$ cat config.mk
export PLATFORM = ihp-sg13g2
export DESIGN_NAME = kernel_loader
export DESIGN_NICKNAME = d
export VERILOG_FILES = /design/src/rtl/kernel_loader.sv
export SDC_FILE = /design/constraint.sdc
export NUM_CORES = 1
export LEC_CHECK = 0
export BUFFER_PORTS_ARGS = -buffer_cell sg13g2_buf_4
export CORE_UTILIZATION = 46
export CTS_CLUSTER_DIAMETER = 50
export CTS_CLUSTER_SIZE = 5
export DETAILED_ROUTE_END_ITERATION = 16
export PLACE_DENSITY = 0.77
export SKIP_LAST_GASP = 1
export SLEW_MARGIN = 20
export SYNTH_ARGS = -nofsm -noshare
export SYNTH_HDL_FRONTEND = slang
export SYNTH_SLANG_ARGS = --single-unit
export TNS_END_PERCENT = 10
$ cat constraint.sdc
create_clock -name CLK -period 1.4 [get_ports CLK]
set_clock_uncertainty 0.2 [all_clocks]
set_input_delay 0.28 -clock CLK [delete_from_list [all_inputs] [get_ports CLK]]
set_output_delay 0.28 -clock CLK [all_outputs]
set_load 0.005 [all_outputs]
$ cat src/rtl/kernel_loader.sv
// Streams D-weight rows from a valid/ready source into a banked kernel buffer, one write per weight.
// Optional running checksum of the loaded weights: define KERNEL_LOADER_CHECKSUM_EN.
module kernel_loader #(
  parameter int depth = 2,
  parameter int A     = 7,
  parameter int W     = 16
) (
  input  logic                 CLK,
  input  logic                 RST,
  input  logic                 start,
  input  logic [A-1:0]         baseAddr,
  input  logic [A:0]           rowCount,
  input  logic [W-1:0]         inData,
  input  logic                 inValid,
  output logic                 inReady,
  output logic [A-1:0]         address,
  output logic [W+depth+1:0]   ioInputs,
  output logic                 busy,
  output logic                 done,
  output logic [W-1:0]         checksum
);
  localparam int D = 1 << depth;
  localparam int STAGES = 1;

  localparam logic [1:0] IDLE   = 2'd0;
  localparam logic [1:0] LOAD   = 2'd1;
  localparam logic [1:0] FINISH = 2'd2;

  typedef struct packed {
    logic [A-1:0]     addr;
    logic [depth-1:0] bank;
    logic [W-1:0]     data;
  } wreq_t;

  logic [1:0]        state;
  logic [A-1:0]      row;
  logic [depth-1:0]  bank;
  logic [A:0]        rem;
  logic              sel;
  logic              wr_q;
  logic [STAGES:0]   vld_pipe;
  wreq_t             wreq;

  // stage 0 is the acceptance, stage 1 the buffer write it produces
  assign inReady  = (state == LOAD);
  assign vld_pipe = {wr_q, inValid & inReady};
  assign busy     = (state != IDLE);
  assign done     = (state == FINISH);
  assign address  = wreq.addr;
  assign ioInputs = {sel, vld_pipe[STAGES], wreq.bank, wreq.data};

  always_ff @(posedge CLK or posedge RST) begin
    if (RST) begin
      state <= IDLE;
      row   <= '0;
      bank  <= '0;
      rem   <= '0;
      sel   <= 1'b0;
      wr_q  <= 1'b0;
      wreq  <= '0;
    end else begin
      wr_q <= vld_pipe[0];
      // select stays up one cycle past LOAD so it covers the trailing write
      sel  <= (state == LOAD);
      if (vld_pipe[0]) wreq <= '{addr: row, bank: bank, data: inData};
      case (state)
        IDLE: if (start) begin
          row   <= baseAddr;
          rem   <= rowCount;
          bank  <= '0;
          state <= (rowCount == '0) ? FINISH : LOAD;
        end
        LOAD: if (vld_pipe[0]) begin
          bank <= bank + depth'(1);
          if (bank == depth'(D-1)) begin
            row <= row + A'(1);
            rem <= rem - (A+1)'(1);
            if (rem == (A+1)'(1)) state <= FINISH;
          end
        end
        FINISH: state <= IDLE;
        default: state <= IDLE;
      endcase
    end
  end

`ifdef KERNEL_LOADER_CHECKSUM_EN
  logic [W-1:0] cs;
  always_ff @(posedge CLK or posedge RST) begin
    if (RST)                        cs <= '0;
    else if (state == IDLE && start) cs <= '0;
    else if (vld_pipe[0])           cs <= cs + inData;
  end
  assign checksum = cs;
`else
  assign checksum = '0;
`endif

endmodule

After elaboration in Yosys (flattened, before gate mapping)
Index checks and enable logic that the tools add are counted.

cells by class
  $add $sub $neg = 3
  eq/ne operators = 8
  muxes and demuxes = 17
  bitwise operators = 1
  reductions and logical operators = 7

operators with widths
  cell                                                  count
  two-way mux 8 bit                                     3
  two-way mux 7 bit                                     3
  one-hot mux 8 bit (2 select lines)                    1
  two-way mux 2 bit                                     7
  one-hot mux 7 bit (2 select lines)                    1
  equality test 8 x 1 -> 1 bit (second input constant)  1
  logical NOT 8 bit                                     1
  one-hot mux 2 bit (2 select lines)                    2
  AND reduction 4 bit                                   2
  subtractor 8 x 1 -> 8 bit (second input constant)     1
  adder 7 x 1 -> 7 bit (second input constant)          1
  != test 2 x 1 -> 1 bit (second input constant)        3
  equality test 2 bit (second input constant)           2
  nonzero test 2 bit                                    2
  AND reduction 3 bit                                   1
  adder 2 x 1 -> 2 bit (second input constant)          1
  equality test 2 x 1 -> 1 bit (second input constant)  1
  logical NOT 2 bit                                     1
  != test 2 bit (second input constant)                 1
  bitwise AND 1 bit                                     1

storage, ports and cells
  register bits = 46
  output and inout bits = 46
  logic and storage cells = 45

Logic depth before layout (Yosys ltp)
Gate-level depths: netlist of the first run.

  depth after elaboration = 5
  depth in mapped cells = 6

Worst setup path before layout of the first run
Ideal clock, no wire load.

  path type = input -> register
  start point = input inValid
  end point = register rem[1]
  arrival = 0.883 ns
  setup slack = 0.197 ns
  stages on the path = 5
  path through = nand4_1 a21o_1 buf_4 a221oi_1 nor2b_1

on the way
  word-level cells in the longest chain between the ends = 3

RTL lines
  what                              line  source
  start, declared                   14    input logic inValid,
  bitwise AND 1 bit                 46    assign vld_pipe = {wr_q, inValid & inReady};
  != test 2 x 1 -> 1 bit (no line)  n/a
  AND reduction 4 bit (no line)     n/a
  end signal, assigned              69    rem <= rowCount;
  end signal, assigned              77    rem <= rem - (A+1)'(1);
  end, declared                     38    logic [A:0] rem;

Every way passes these cells.
A chain may end at the register's enable or synchronous reset.

Worst setup path after layout of the first run
  start point = register state[0]
  end point = register row[0]

on the way
  word-level cells in the longest chain between the ends = 4
  elaborated cells on any way between the ends = 9
  classes of those cells = eq/ne (4); mux (1); bitwise (1); reduce/logical (3)

RTL lines
  what                              line    source
  start, declared                   35      logic [1:0] state;
  start signal, assigned            71      state <= (rowCount == '0) ? FINISH : LOAD;
  equality test 2 x 1 -> 1 bit      45, 66
  bitwise AND 1 bit                 46
  != test 2 x 1 -> 1 bit (no line)  n/a
  AND reduction 4 bit (no line)     n/a
  end signal, assigned              68      row <= baseAddr;
  end signal, assigned              76      row <= row + A'(1);
  end, declared                     36      logic [A-1:0] row;

Parallel ways exist; a longest one is shown, timed or not.

==> impl_metrics.env, run 1 <==
export IMPL_status="completed"
export IMPL_synth_most_common_cell="dfrbpq_1"
export IMPL_rows=24
export IMPL_setup_violations=0
export IMPL_core_sq_um=8491
export IMPL_netlist_area_sq_um=4091
export IMPL_synthTopCellsByCount="46 x dfrbpq_1, 26 x mux2_1, 20 x buf_1"
export IMPL_hold_path_depth=2
export IMPL_ir_drop_v=0.008037
export IMPL_cts_sinks=46
export IMPL_die_y_microns=129.3
export IMPL_placed_cell_area_sq_um=5097
export IMPL_slew_limit_headroom=0.8551
export IMPL_drc=0
export IMPL_grt_pass1_vias=1928
export IMPL_crit_chain="buf_1, nand4_1, a21oi_2, buf_1, o21ai_1, o21ai_1"
export IMPL_hold_worst_slack_ns=0.04616
export IMPL_critPathCaptureType="flop"
export IMPL_clkTransAtPathRegs_ns=0.05
export IMPL_final_area_sq_um=5258
export IMPL_tapCellCount=0
export IMPL_hold_class="input port to flop"
export IMPL_drv_fanout=0
export IMPL_grtUsageTotal=0.07090
export IMPL_startpoint_type="flop"
export IMPL_worst_endpoint_arrival_ns=1.23
export IMPL_synth_area_leaders="dfrbpq_1 55%, mux2_1 12%, o21ai_1 4.2%"
export IMPL_cts_root_buf="buf_4"
export IMPL_hold_viol_final=0
export IMPL_metal2_length_mm=4.353
export IMPL_port_buffers=64
export IMPL_metal3_length_mm=3.919
export IMPL_hold_end="ioInputs[10]"
export IMPL_yosysSeqAreaShare=0.5508
export IMPL_final_util=0.6192
export IMPL_n_antenna_cell=0
export IMPL_tritoncts_num_buffers=9
export IMPL_worstReg2RegStart="state[0]"
export IMPL_path_class="flop to flop"
export IMPL_crit_buf_inv=2
export IMPL_areaGrowthSynthToFinish_pct=28.51
export IMPL_dieArea_sq_um=16720
export IMPL_ys_flop_type="dfrbpq_1"
export IMPL_postSynthCellCount=223
export IMPL_cts_max_path_buffers=2
export IMPL_crit_family="compound AO/OA/AOI/OAI gates"
export IMPL_wl_mm=8.453
export IMPL_clk_latency_ns=0.22
export IMPL_crit_slowest_cell="dfrbpq_2"
export IMPL_r2r_cells=6
export IMPL_cts_tree="done"
export IMPL_slowest_delay_ns=0.23
export IMPL_dr_pass1_iters=4
export IMPL_wl_metal4_microns=181
export IMPL_via_count=1902
export IMPL_wire_per_inst_microns=26.83
export IMPL_place_gp_congestion=0.5361
export IMPL_path_max_fanout=8
export IMPL_drt_iter0_markers=155
export IMPL_holdCritStartpoint="inData[10]"
export IMPL_cts_hold_buf=0
export IMPL_syn_area_per_cell_sq_um=18.35
export IMPL_yosysTopAreaCell="dfrbpq_1"
export IMPL_final_max_slew_viol_count=0
export IMPL_reg2reg_to="row[0]"
export IMPL_tns_ns=0
export IMPL_finalCriticalPeriod_ns=1.329
export IMPL_period_share=0.9493
export IMPL_drv_cap=0
export IMPL_grt_pass1_wl_mm=12.82
export IMPL_synth_seq_cells=46
export IMPL_p_leak_nw=239.9
export IMPL_fmax_mhz=752.4
export IMPL_hpwl_mm=6.825
export IMPL_final_net_count=350
export IMPL_reg2reg_slack_ns=0.07
export IMPL_synth_distinct_cells=28
export IMPL_grt_setup_unrepaired="true"
export IMPL_ant_nets=0
export IMPL_h_tree_depth=3
export IMPL_tightest_slew_ns=0.3632
export IMPL_pin_count=81
export IMPL_start_util=0.4818
export IMPL_grt_overflow=0
export IMPL_antenna_found_initial=0
export IMPL_die_x_microns=129.3
export IMPL_power_density_nw_per_um2=914.9
export IMPL_drive_above_1_share=0.2508
export IMPL_synth_top_area_share=0.5508
export IMPL_grt_max_degree=9
export IMPL_cp_required_ns=1.30
export IMPL_detail_route_vias_per_cell=6.038
export IMPL_yosys_warnings=1
==> where the power goes <==
group          total [W]  switching, W  internal [W]
registers        0.00280      0.000284       0.00251
logic            0.00150      0.000646      0.000858
clock network   0.000510      0.000270      0.000240
==> worst register-to-register path, stage delays in order, from the launching register on <==
cell and delay, ns:
dfrbpq_2 0.23, buf_1 0.09, nand4_1 0.19, a21oi_2 0.17
buf_1 0.15, o21ai_1 0.08, o21ai_1 0.08
==> worst max-delay path by stage <==
stage                   end  slack, ns  depth (start not counted)     start
6_report             row[0]       0.07                          6  state[0]
5_1_grt             inReady      0.005                          3  state[1]
4_1_cts                busy       0.02                          5  state[1]
3_5_place_dp   ioInputs[15]       0.02                          5   inValid
3_3_place_gp    ioInputs[7]       0.07                          5   inValid
2_1_floorplan        rem[1]       0.20                          5   inValid
==> final cells by class <==
cell class	count	area [sq um]
clock inverters	2	10.89
tie cells	16	116.1
clock buffers	9	130.6
inverters	17	96.16
flip-flops and latches	46	2257
multi-input cells	134	1522
fillers	430	3233
repair buffers	91	1125
==> registers in the layout, summed over array words and instances, names as in the netlist <==
| signal | cells |
|---|---|
| address | 7 |
| bank | 2 |
| ioInputs | 18 |
| rem | 8 |
| row | 7 |
| sel | 1 |
| state | 2 |
| wr_q | 1 |
==> layout by cell type, fill, tap and decap left out, types with 6 or more instances in the layout <==
cell type  count
a22oi_1        9
nor2_1        13
o21ai_1       19
dfrbpq_1      44
buf_4         73
nand2_1       12
inv_1         17
buf_1         27
nor3_1         7
a21oi_1        6
nand4_1        7
mux2_1        26
tielo         16
==> metal layers <==
| metal | track usage | part of all wire | vias to the layer above |
|---|---|---|---|
| Metal1 | - | - | 981 |
| Metal2 | 0.1776 | 0.51 | 888 |
| Metal3 | 0.1131 | 0.46 | 33 |
| Metal4 | 0.0002860 | 0.021 | 0 |
| Metal5 | 0 | 0 | - |
==> logic make-up (layout without fill, tap and decap cells) <==
group / after synthesis / in the layout / share of synthesized area
and+or+nand+nor: 64 / 64 / 0.1437
buffers and inverters: 42 / 119 / 0.07539
other: 1 / 16 / 0.001774
AOI/OAI and AO/OA: 44 / 44 / 0.1130
DFF: 46 / 46 / 0.5508
muxes: 26 / 26 / 0.1153
==> timing repair <==
action,4_1_cts,5_1_grt
resized for setup,2,1
gates cloned,0,0
endpoints found under the setup margin,2,2
setup buffers,0,3
==> through the flow <==
stage | worst slack, ns | total power, W | std cells
after floorplan | 0.1974 | 0.003571 | 238
after global placement | 0.06866 | 0.004240 | 302
after detailed placement | 0.01883 | 0.004311 | 302
after CTS | 0.01801 | 0.004827 | 313
after global routing | 0.004914 | 0.005096 | 315
final | 0.07096 | 0.004811 | 315
Power figures use the tool's default switching activity.
==> run 2: changes to the inputs <==
Settings changed: ABC_AREA set to 1, CORE_UTILIZATION 46 to 47, PLACE_DENSITY 0.77 to 0.78.
==> run 2 against run 1 <==
Setup slack improved by 0.022 ns. Fmax rose by 1.7%. Sequential cell count stayed put. Non-clock buffer count stayed put. Final area grew 2.8%. Critical path depth fell by 2. Via count is 2.0% lower. Die area is 0.79% higher. Hold slack got worse by 0.00099 ns. Combinational power is 13% higher. Register-to-register slack better by 0.08 ns. Highest routed layer unchanged.
==> impl_metrics.env, run 2 <==
export IMPL_h_tree_depth=3
export IMPL_holdCritStartpoint="inData[5]"
export IMPL_reg2reg_slack_ns=0.15
export IMPL_synth_area_leaders="dfrbpq_1 53%, mux2_1 7.7%, nand2_1 7.0%"
export IMPL_hold_path_depth=2
export IMPL_hpwl_mm=6.685
export IMPL_reg2reg_to="rem[4]"
export IMPL_final_max_slew_viol_count=0
export IMPL_finalCriticalPeriod_ns=1.307
export IMPL_synth_distinct_cells=26
export IMPL_path_class="flop to output pin"
export IMPL_areaGrowthSynthToFinish_pct=27.95
export IMPL_yosys_warnings=1
export IMPL_tapCellCount=0
export IMPL_drv_cap=0
export IMPL_drc=0
export IMPL_drv_fanout=0
export IMPL_yosysTopAreaCell="dfrbpq_1"
export IMPL_p_comb_frac=0.341
export IMPL_crit_slowest_cell="dfrbpq_2"
export IMPL_synthTopCellsByCount="46 x dfrbpq_1, 41 x nand2_1, 26 x nor2_1"
export IMPL_final_net_count=381
export IMPL_tns_ns=0
export IMPL_cts_hold_buf=0
export IMPL_dieArea_sq_um=16850
export IMPL_place_gp_congestion=0.5342
export IMPL_metal3_length_mm=3.573
export IMPL_rows=24
export IMPL_ant_nets=0
export IMPL_total_power_w=0.004956
export IMPL_pwr_share_clk=0.104
export IMPL_pwr_share_seq=0.554
export IMPL_cts_root_buf="buf_4"
export IMPL_hold_viol_final=0
export IMPL_worstReg2RegStart="state[1]"
export IMPL_yosysSeqAreaShare=0.5333
export IMPL_netlist_area_sq_um=4226
export IMPL_n_fill_cell=444
export IMPL_internal_power_w=0.003625
export IMPL_n_antenna_cell=0
export IMPL_p_sw_w=0.001331
export IMPL_start_util=0.4926
export IMPL_grt_overflow=0
export IMPL_critPathCaptureType="output pin"
export IMPL_cts_max_path_buffers=2
export IMPL_wire_per_inst_microns=23.66
export IMPL_status="completed"
export IMPL_metal2_length_mm=4.419
export IMPL_antenna_found_initial=0
export IMPL_slew_limit_headroom=0.8886
export IMPL_cp_common_cell="buf_4"
export IMPL_grt_pass1_vias=1930
export IMPL_postSynthCellCount=255
export IMPL_detail_route_vias_per_cell=5.387
export IMPL_hold_end="ioInputs[5]"
export IMPL_syn_area_per_cell_sq_um=16.57
export IMPL_core_sq_um=8578
export IMPL_largest_reg_flops=18
export IMPL_die_x_microns=129.8
export IMPL_ir_drop_v=0.007916
export IMPL_hold_class="input port to flop"
export IMPL_period_share=0.9336
export IMPL_die_y_microns=129.8
export IMPL_grt_setup_unrepaired="false"
export IMPL_path_max_fanout=8
export IMPL_slowest_delay_ns=0.25
export IMPL_crit_chain="inv_8, nor2_2, buf_4, buf_4"
export IMPL_worst_endpoint_arrival_ns=0.83
export IMPL_cp_required_ns=0.92
export IMPL_port_buffers=64
export IMPL_grt_max_degree=9
export IMPL_wl_metal4_microns=192
export IMPL_clk_latency_ns=0.22
export IMPL_synth_top_area_share=0.5333
export IMPL_grtUsageTotal=0.06790
export IMPL_startpoint_type="flop"
export IMPL_layout_commonest_cell="buf_4"
export IMPL_power_density_nw_per_um2=916.6
export IMPL_cts_tree="done"
export IMPL_tightest_slew_ns=0.2794
export IMPL_clkTransAtPathRegs_ns=0.05
export IMPL_swShare=0.2685
export IMPL_cts_sinks=46
export IMPL_via_count=1864
export IMPL_synth_most_common_cell="dfrbpq_1"
export IMPL_r2r_cells=8
export IMPL_dr_pass1_iters=4
export IMPL_p_leak_nw=236.1
export IMPL_drt_iter0_markers=96
export IMPL_drive_above_1_share=0.2890
export IMPL_synth_seq_cells=46
export IMPL_setup_violations=0
export IMPL_ys_flop_type="dfrbpq_1"
export IMPL_fmax_mhz=765.1
export IMPL_grt_pass1_wl_mm=12.82
export IMPL_tritoncts_num_buffers=9
export IMPL_final_cell_mix="75 x buf_4, 45 x dfrbpq_1, 41 x nand2_1, 26 x nor2_1, 19 x inv_1"
export IMPL_wl_mm=8.185
export IMPL_pin_count=81
-- run 2: changes by cell type after synthesis, moves of 5 or more --
cell	previous run	this run
mux2_1	26	18
a221oi_1	5	0
nand2_2	0	7
a21oi_1	6	18
nand3_1	4	10
nand2_1	12	41
nor3_1	7	1
a22oi_1	9	0
nor2_1	13	26
nand4_1	7	1
-- run 2: worst max path at each step --
stage | cells past startpoint | slack (ns) | start | endpoint
floorplan | 5 | 0.23 | state[0] | address[4]
global placement | 6 | 0.1 | state[0] | rem[5]
detailed placement | 6 | 0.11 | state[0] | rem[5]
CTS | 4 | 0.05 | state[0] | inReady
global route | 4 | 0.02 | state[0] | inReady
finish | 4 | 0.09 | state[0] | inReady
-- run 2: final cells by class --
class | instances | area [sq um] | share of cell area
Tie cell | 16 | 116.1 | 0.02148
Multi-Input combinational cell | 162 | 1568 | 0.2899
Clock buffer | 9 | 130.6 | 0.02416
Sequential cell | 46 | 2255 | 0.4171
Inverter | 20 | 128.8 | 0.02383
Clock inverter | 2 | 10.89 | 0.002013
Timing Repair Buffer | 91 | 1198 | 0.2215
-- run 2: logic make-up (layout without fill, tap and decap cells) --
logic type / count (synthesis) / after routing / share of synthesized area
AOI/OAI and AO/OA: 35 / 35 / 0.07643
xor gates and xnor gates: 2 / 2 / 0.006870
buffers and inverters: 46 / 122 / 0.09403
DFF: 46 / 46 / 0.5333
muxes: 18 / 18 / 0.07729
other: 1 / 16 / 0.001717
and+or+nand+nor: 107 / 107 / 0.2104
-- run 2: what timing repair did --
action                                  in CTS  in global routing
setup buffers                                0                  0
endpoints found under the setup margin       1                  1
gates resized for setup                      1                  1
pin swaps                                    0                  0
-- run 2: per-layer routing --
metal / track usage / vias up / share of wire
Metal5: 0 / - / 0
Metal4: 0 / 0 / 0.023
Metal3: 0.1055 / 40 / 0.44
Metal2: 0.1748 / 809 / 0.54
Metal1: - / 1015 / -
-- run 2: power by group through the flow --
stage | logic, W | clock network, W | registers (W)
finish | 0.00169 | 0.000517 | 0.00275
global route | 0.00189 | 0.000576 | 0.00280
CTS | 0.00170 | 0.000529 | 0.00276
detailed placement | 0.00169 | 0 | 0.00277
global placement | 0.00166 | 0 | 0.00276
floorplan | 0.00103 | 0 | 0.00270
-- run 2: critical path, delay by kind of cell (launching register included) --
family                 cells  cell delay, ns
buffers and inverters      3            0.28
DFF                        1            0.25
and+or+nand+nor            1            0.07
-- run 2: per-stage QoR --
| step | cell area, sq um | util | hold WS [ns] | setup slack (ns) | instances |
|---|---|---|---|---|---|
| after global placement | 5258 | 0.6129 | 0.08038 | 0.09610 | 335 |
| after floorplan | 4336 | - | 0.06160 | 0.2276 | 270 |
| after CTS | 5401 | 0.6297 | 0.03427 | 0.04837 | 346 |
| final | 5407 | 0.6303 | 0.04518 | 0.09293 | 346 |
| after global routing | 5407 | 0.6303 | 0.01811 | 0.02182 | 346 |
| after detailed placement | 5258 | 0.6129 | 0.08086 | 0.1073 | 335 |
==> run 3: changes to the inputs <==
Settings changed: CELL_PAD_IN_SITES_DETAIL_PLACEMENT set to 0, CELL_PAD_IN_SITES_GLOBAL_PLACEMENT set to 2, CORE_UTILIZATION 47 to 30, PLACE_DENSITY 0.78 to unset, PLACE_DENSITY_LB_ADDON set to 0.1.
==> run 3 against run 2 <==
Power is 0.79% lower. Global-route usage is 1.7 points lower. Clock power is 4.1% higher. Sequential cell count stayed put. Setup slack better by 0.0083 ns. Critical path type unchanged. Largest cell class unchanged.
==> impl_metrics.env, run 3 (synthesis results as in run 2) <==
export IMPL_antenna_found_initial=0
export IMPL_tns_ns=0
export IMPL_layout_commonest_cell="buf_4"
export IMPL_grt_pass1_vias=1984
export IMPL_largest_reg_flops=18
export IMPL_dr_pass1_iters=4
export IMPL_port_buffers=64
export IMPL_tightest_slew_ns=0.2631
export IMPL_power_density_nw_per_um2=912.4
export IMPL_path_max_fanout=8
export IMPL_dp_cells=334
export IMPL_p_leak_nw=558.6
export IMPL_n_antenna_cell=0
export IMPL_clk_latency_ns=0.23
export IMPL_grt_overflow=0
export IMPL_top_usage_layer="Metal2"
export IMPL_finalCriticalPeriod_ns=1.299
export IMPL_cts_sinks=46
export IMPL_slew_limit_headroom=0.8951
export IMPL_dieArea_sq_um=23620
export IMPL_grt_use_metal4=0
export IMPL_fin_cells=346
export IMPL_pin_count=81
export IMPL_tritoncts_num_buffers=9
export IMPL_grt_pass1_wl_mm=13.19
export IMPL_period_share=0.9277
export IMPL_final_max_slew_viol_count=0
export IMPL_h_tree_depth=3
export IMPL_grt_setup_unrepaired="false"
export IMPL_startpoint_type="flop"
export IMPL_cts_setup_buffers=0
export IMPL_cts_max_path_buffers=2
export IMPL_worst_endpoint_arrival_ns=0.82
export IMPL_cts_tree="done"
export IMPL_cts_root_buf="buf_4"
export IMPL_grt_util_metal3=0.08412
export IMPL_via_count=1808
export IMPL_place_gp_congestion=0.4942
export IMPL_detail_route_vias_per_cell=5.225
export IMPL_grt_max_degree=9
export IMPL_final_net_count=381
export IMPL_ir_drop_v=0.01373
export IMPL_clkTransAtPathRegs_ns=0.05
export IMPL_areaGrowthSynthToFinish_pct=27.52
export IMPL_n_fill_cell=888
export IMPL_die_y_microns=153.7
export IMPL_drt_iter0_markers=52
export IMPL_critPathCaptureType="output pin"
export IMPL_grtUsageTotal=0.05068
export IMPL_cp_required_ns=0.92
export IMPL_tapCellCount=0
export IMPL_core_sq_um=13840
export IMPL_path_class="flop to output pin"
export IMPL_fmax_mhz=770.0
export IMPL_final_util=0.3895
export IMPL_hpwl_mm=6.921
export IMPL_hold_class="input port to flop"
export IMPL_drc=0
export IMPL_rows=31
export IMPL_start_util=0.3054
export IMPL_ant_nets=0
export IMPL_wl_mm=8.561
export IMPL_drive_above_1_share=0.2919
export IMPL_preCtsSetupSlack_ns=0.07725
export IMPL_setup_violations=0
export IMPL_drv_fanout=0
export IMPL_drv_cap=0
export IMPL_final_cell_mix="75 x buf_4, 45 x dfrbpq_1, 41 x nand2_1, 26 x nor2_1, 19 x inv_1"
export IMPL_hold_viol_final=0
export IMPL_hold_worst_slack_ns=0.04078
export IMPL_die_x_microns=153.7
export IMPL_status="completed"
export IMPL_fin_ws_ns=0.1013
export IMPL_wire_per_inst_microns=24.74
export IMPL_grt_metal2_usage=0.1231
[run 3: cell types whose count changed in the layout (fill, tap and decap cells not counted)]
cell,delta
buf_1,-2
buf_2,+3
buf_8,-2
dlygate4sd3_1,+1
[run 3: layer usage]
| metal | vias to the layer above | routed length, microns |
|---|---|---|
| Metal5 | - | 0 |
| Metal1 | 1013 | - |
| Metal4 | 0 | 60 |
| Metal3 | 6 | 4029 |
| Metal2 | 789 | 4471 |
[run 3: final timing paths]
path / from / to / slack, ns / depth (start not counted)
setup / recovery: state[0] / inReady / 0.10 / 4
min in group asynchronous: RST / state[0] / 0.10 / 2
hold / removal: inData[14] / ioInputs[14] / 0.04 / 2
setup reg to reg: state[0] / state[1] / 0.14 / 7
max in group asynchronous: RST / bank[1] / 0.58 / 3
hold reg to reg: row[3] / row[3] / 0.09 / 2
[run 3: area by class of cell]
| cell class | instances | area [sq um] | share of cell area |
|---|---|---|---|
| timing repair buffer | 91 | 1179 | 0.2189 |
| sequential | 46 | 2255 | 0.4185 |
| tie | 16 | 116.1 | 0.02155 |
| inverter | 20 | 128.8 | 0.02391 |
| clock buffer | 9 | 130.6 | 0.02424 |
| clock inverter | 2 | 10.89 | 0.002020 |
| multi-input combinational | 162 | 1568 | 0.2909 |
[run 3: power breakdown]
part	internal (W)	switching, W
Combinational	0.000865	0.000784
Sequential	0.00249	0.000237
Clock	0.000241	0.000296
Total	0.00360	0.00132
[run 3: through the flow]
stage,area [sq um],power (W)
finish,5389,0.004917
floorplan,4336,0.003726
global route,5389,0.005270
global placement,5224,0.004439
CTS,5367,0.004991
detailed placement,5224,0.004435
[run 3: worst max-delay path, stage by stage (launching register included)]
cell and delay [ns]:
dfrbpq_2 0.25, inv_8 0.05, nor2_2 0.07, buf_4 0.13, buf_4 0.10
[run 3: timing repair]
action                                 CTS  global route
setup endpoints to repair                1             1
resized for setup                        1             1
hold buffers                             0             1
endpoints found under the hold margin    0             1
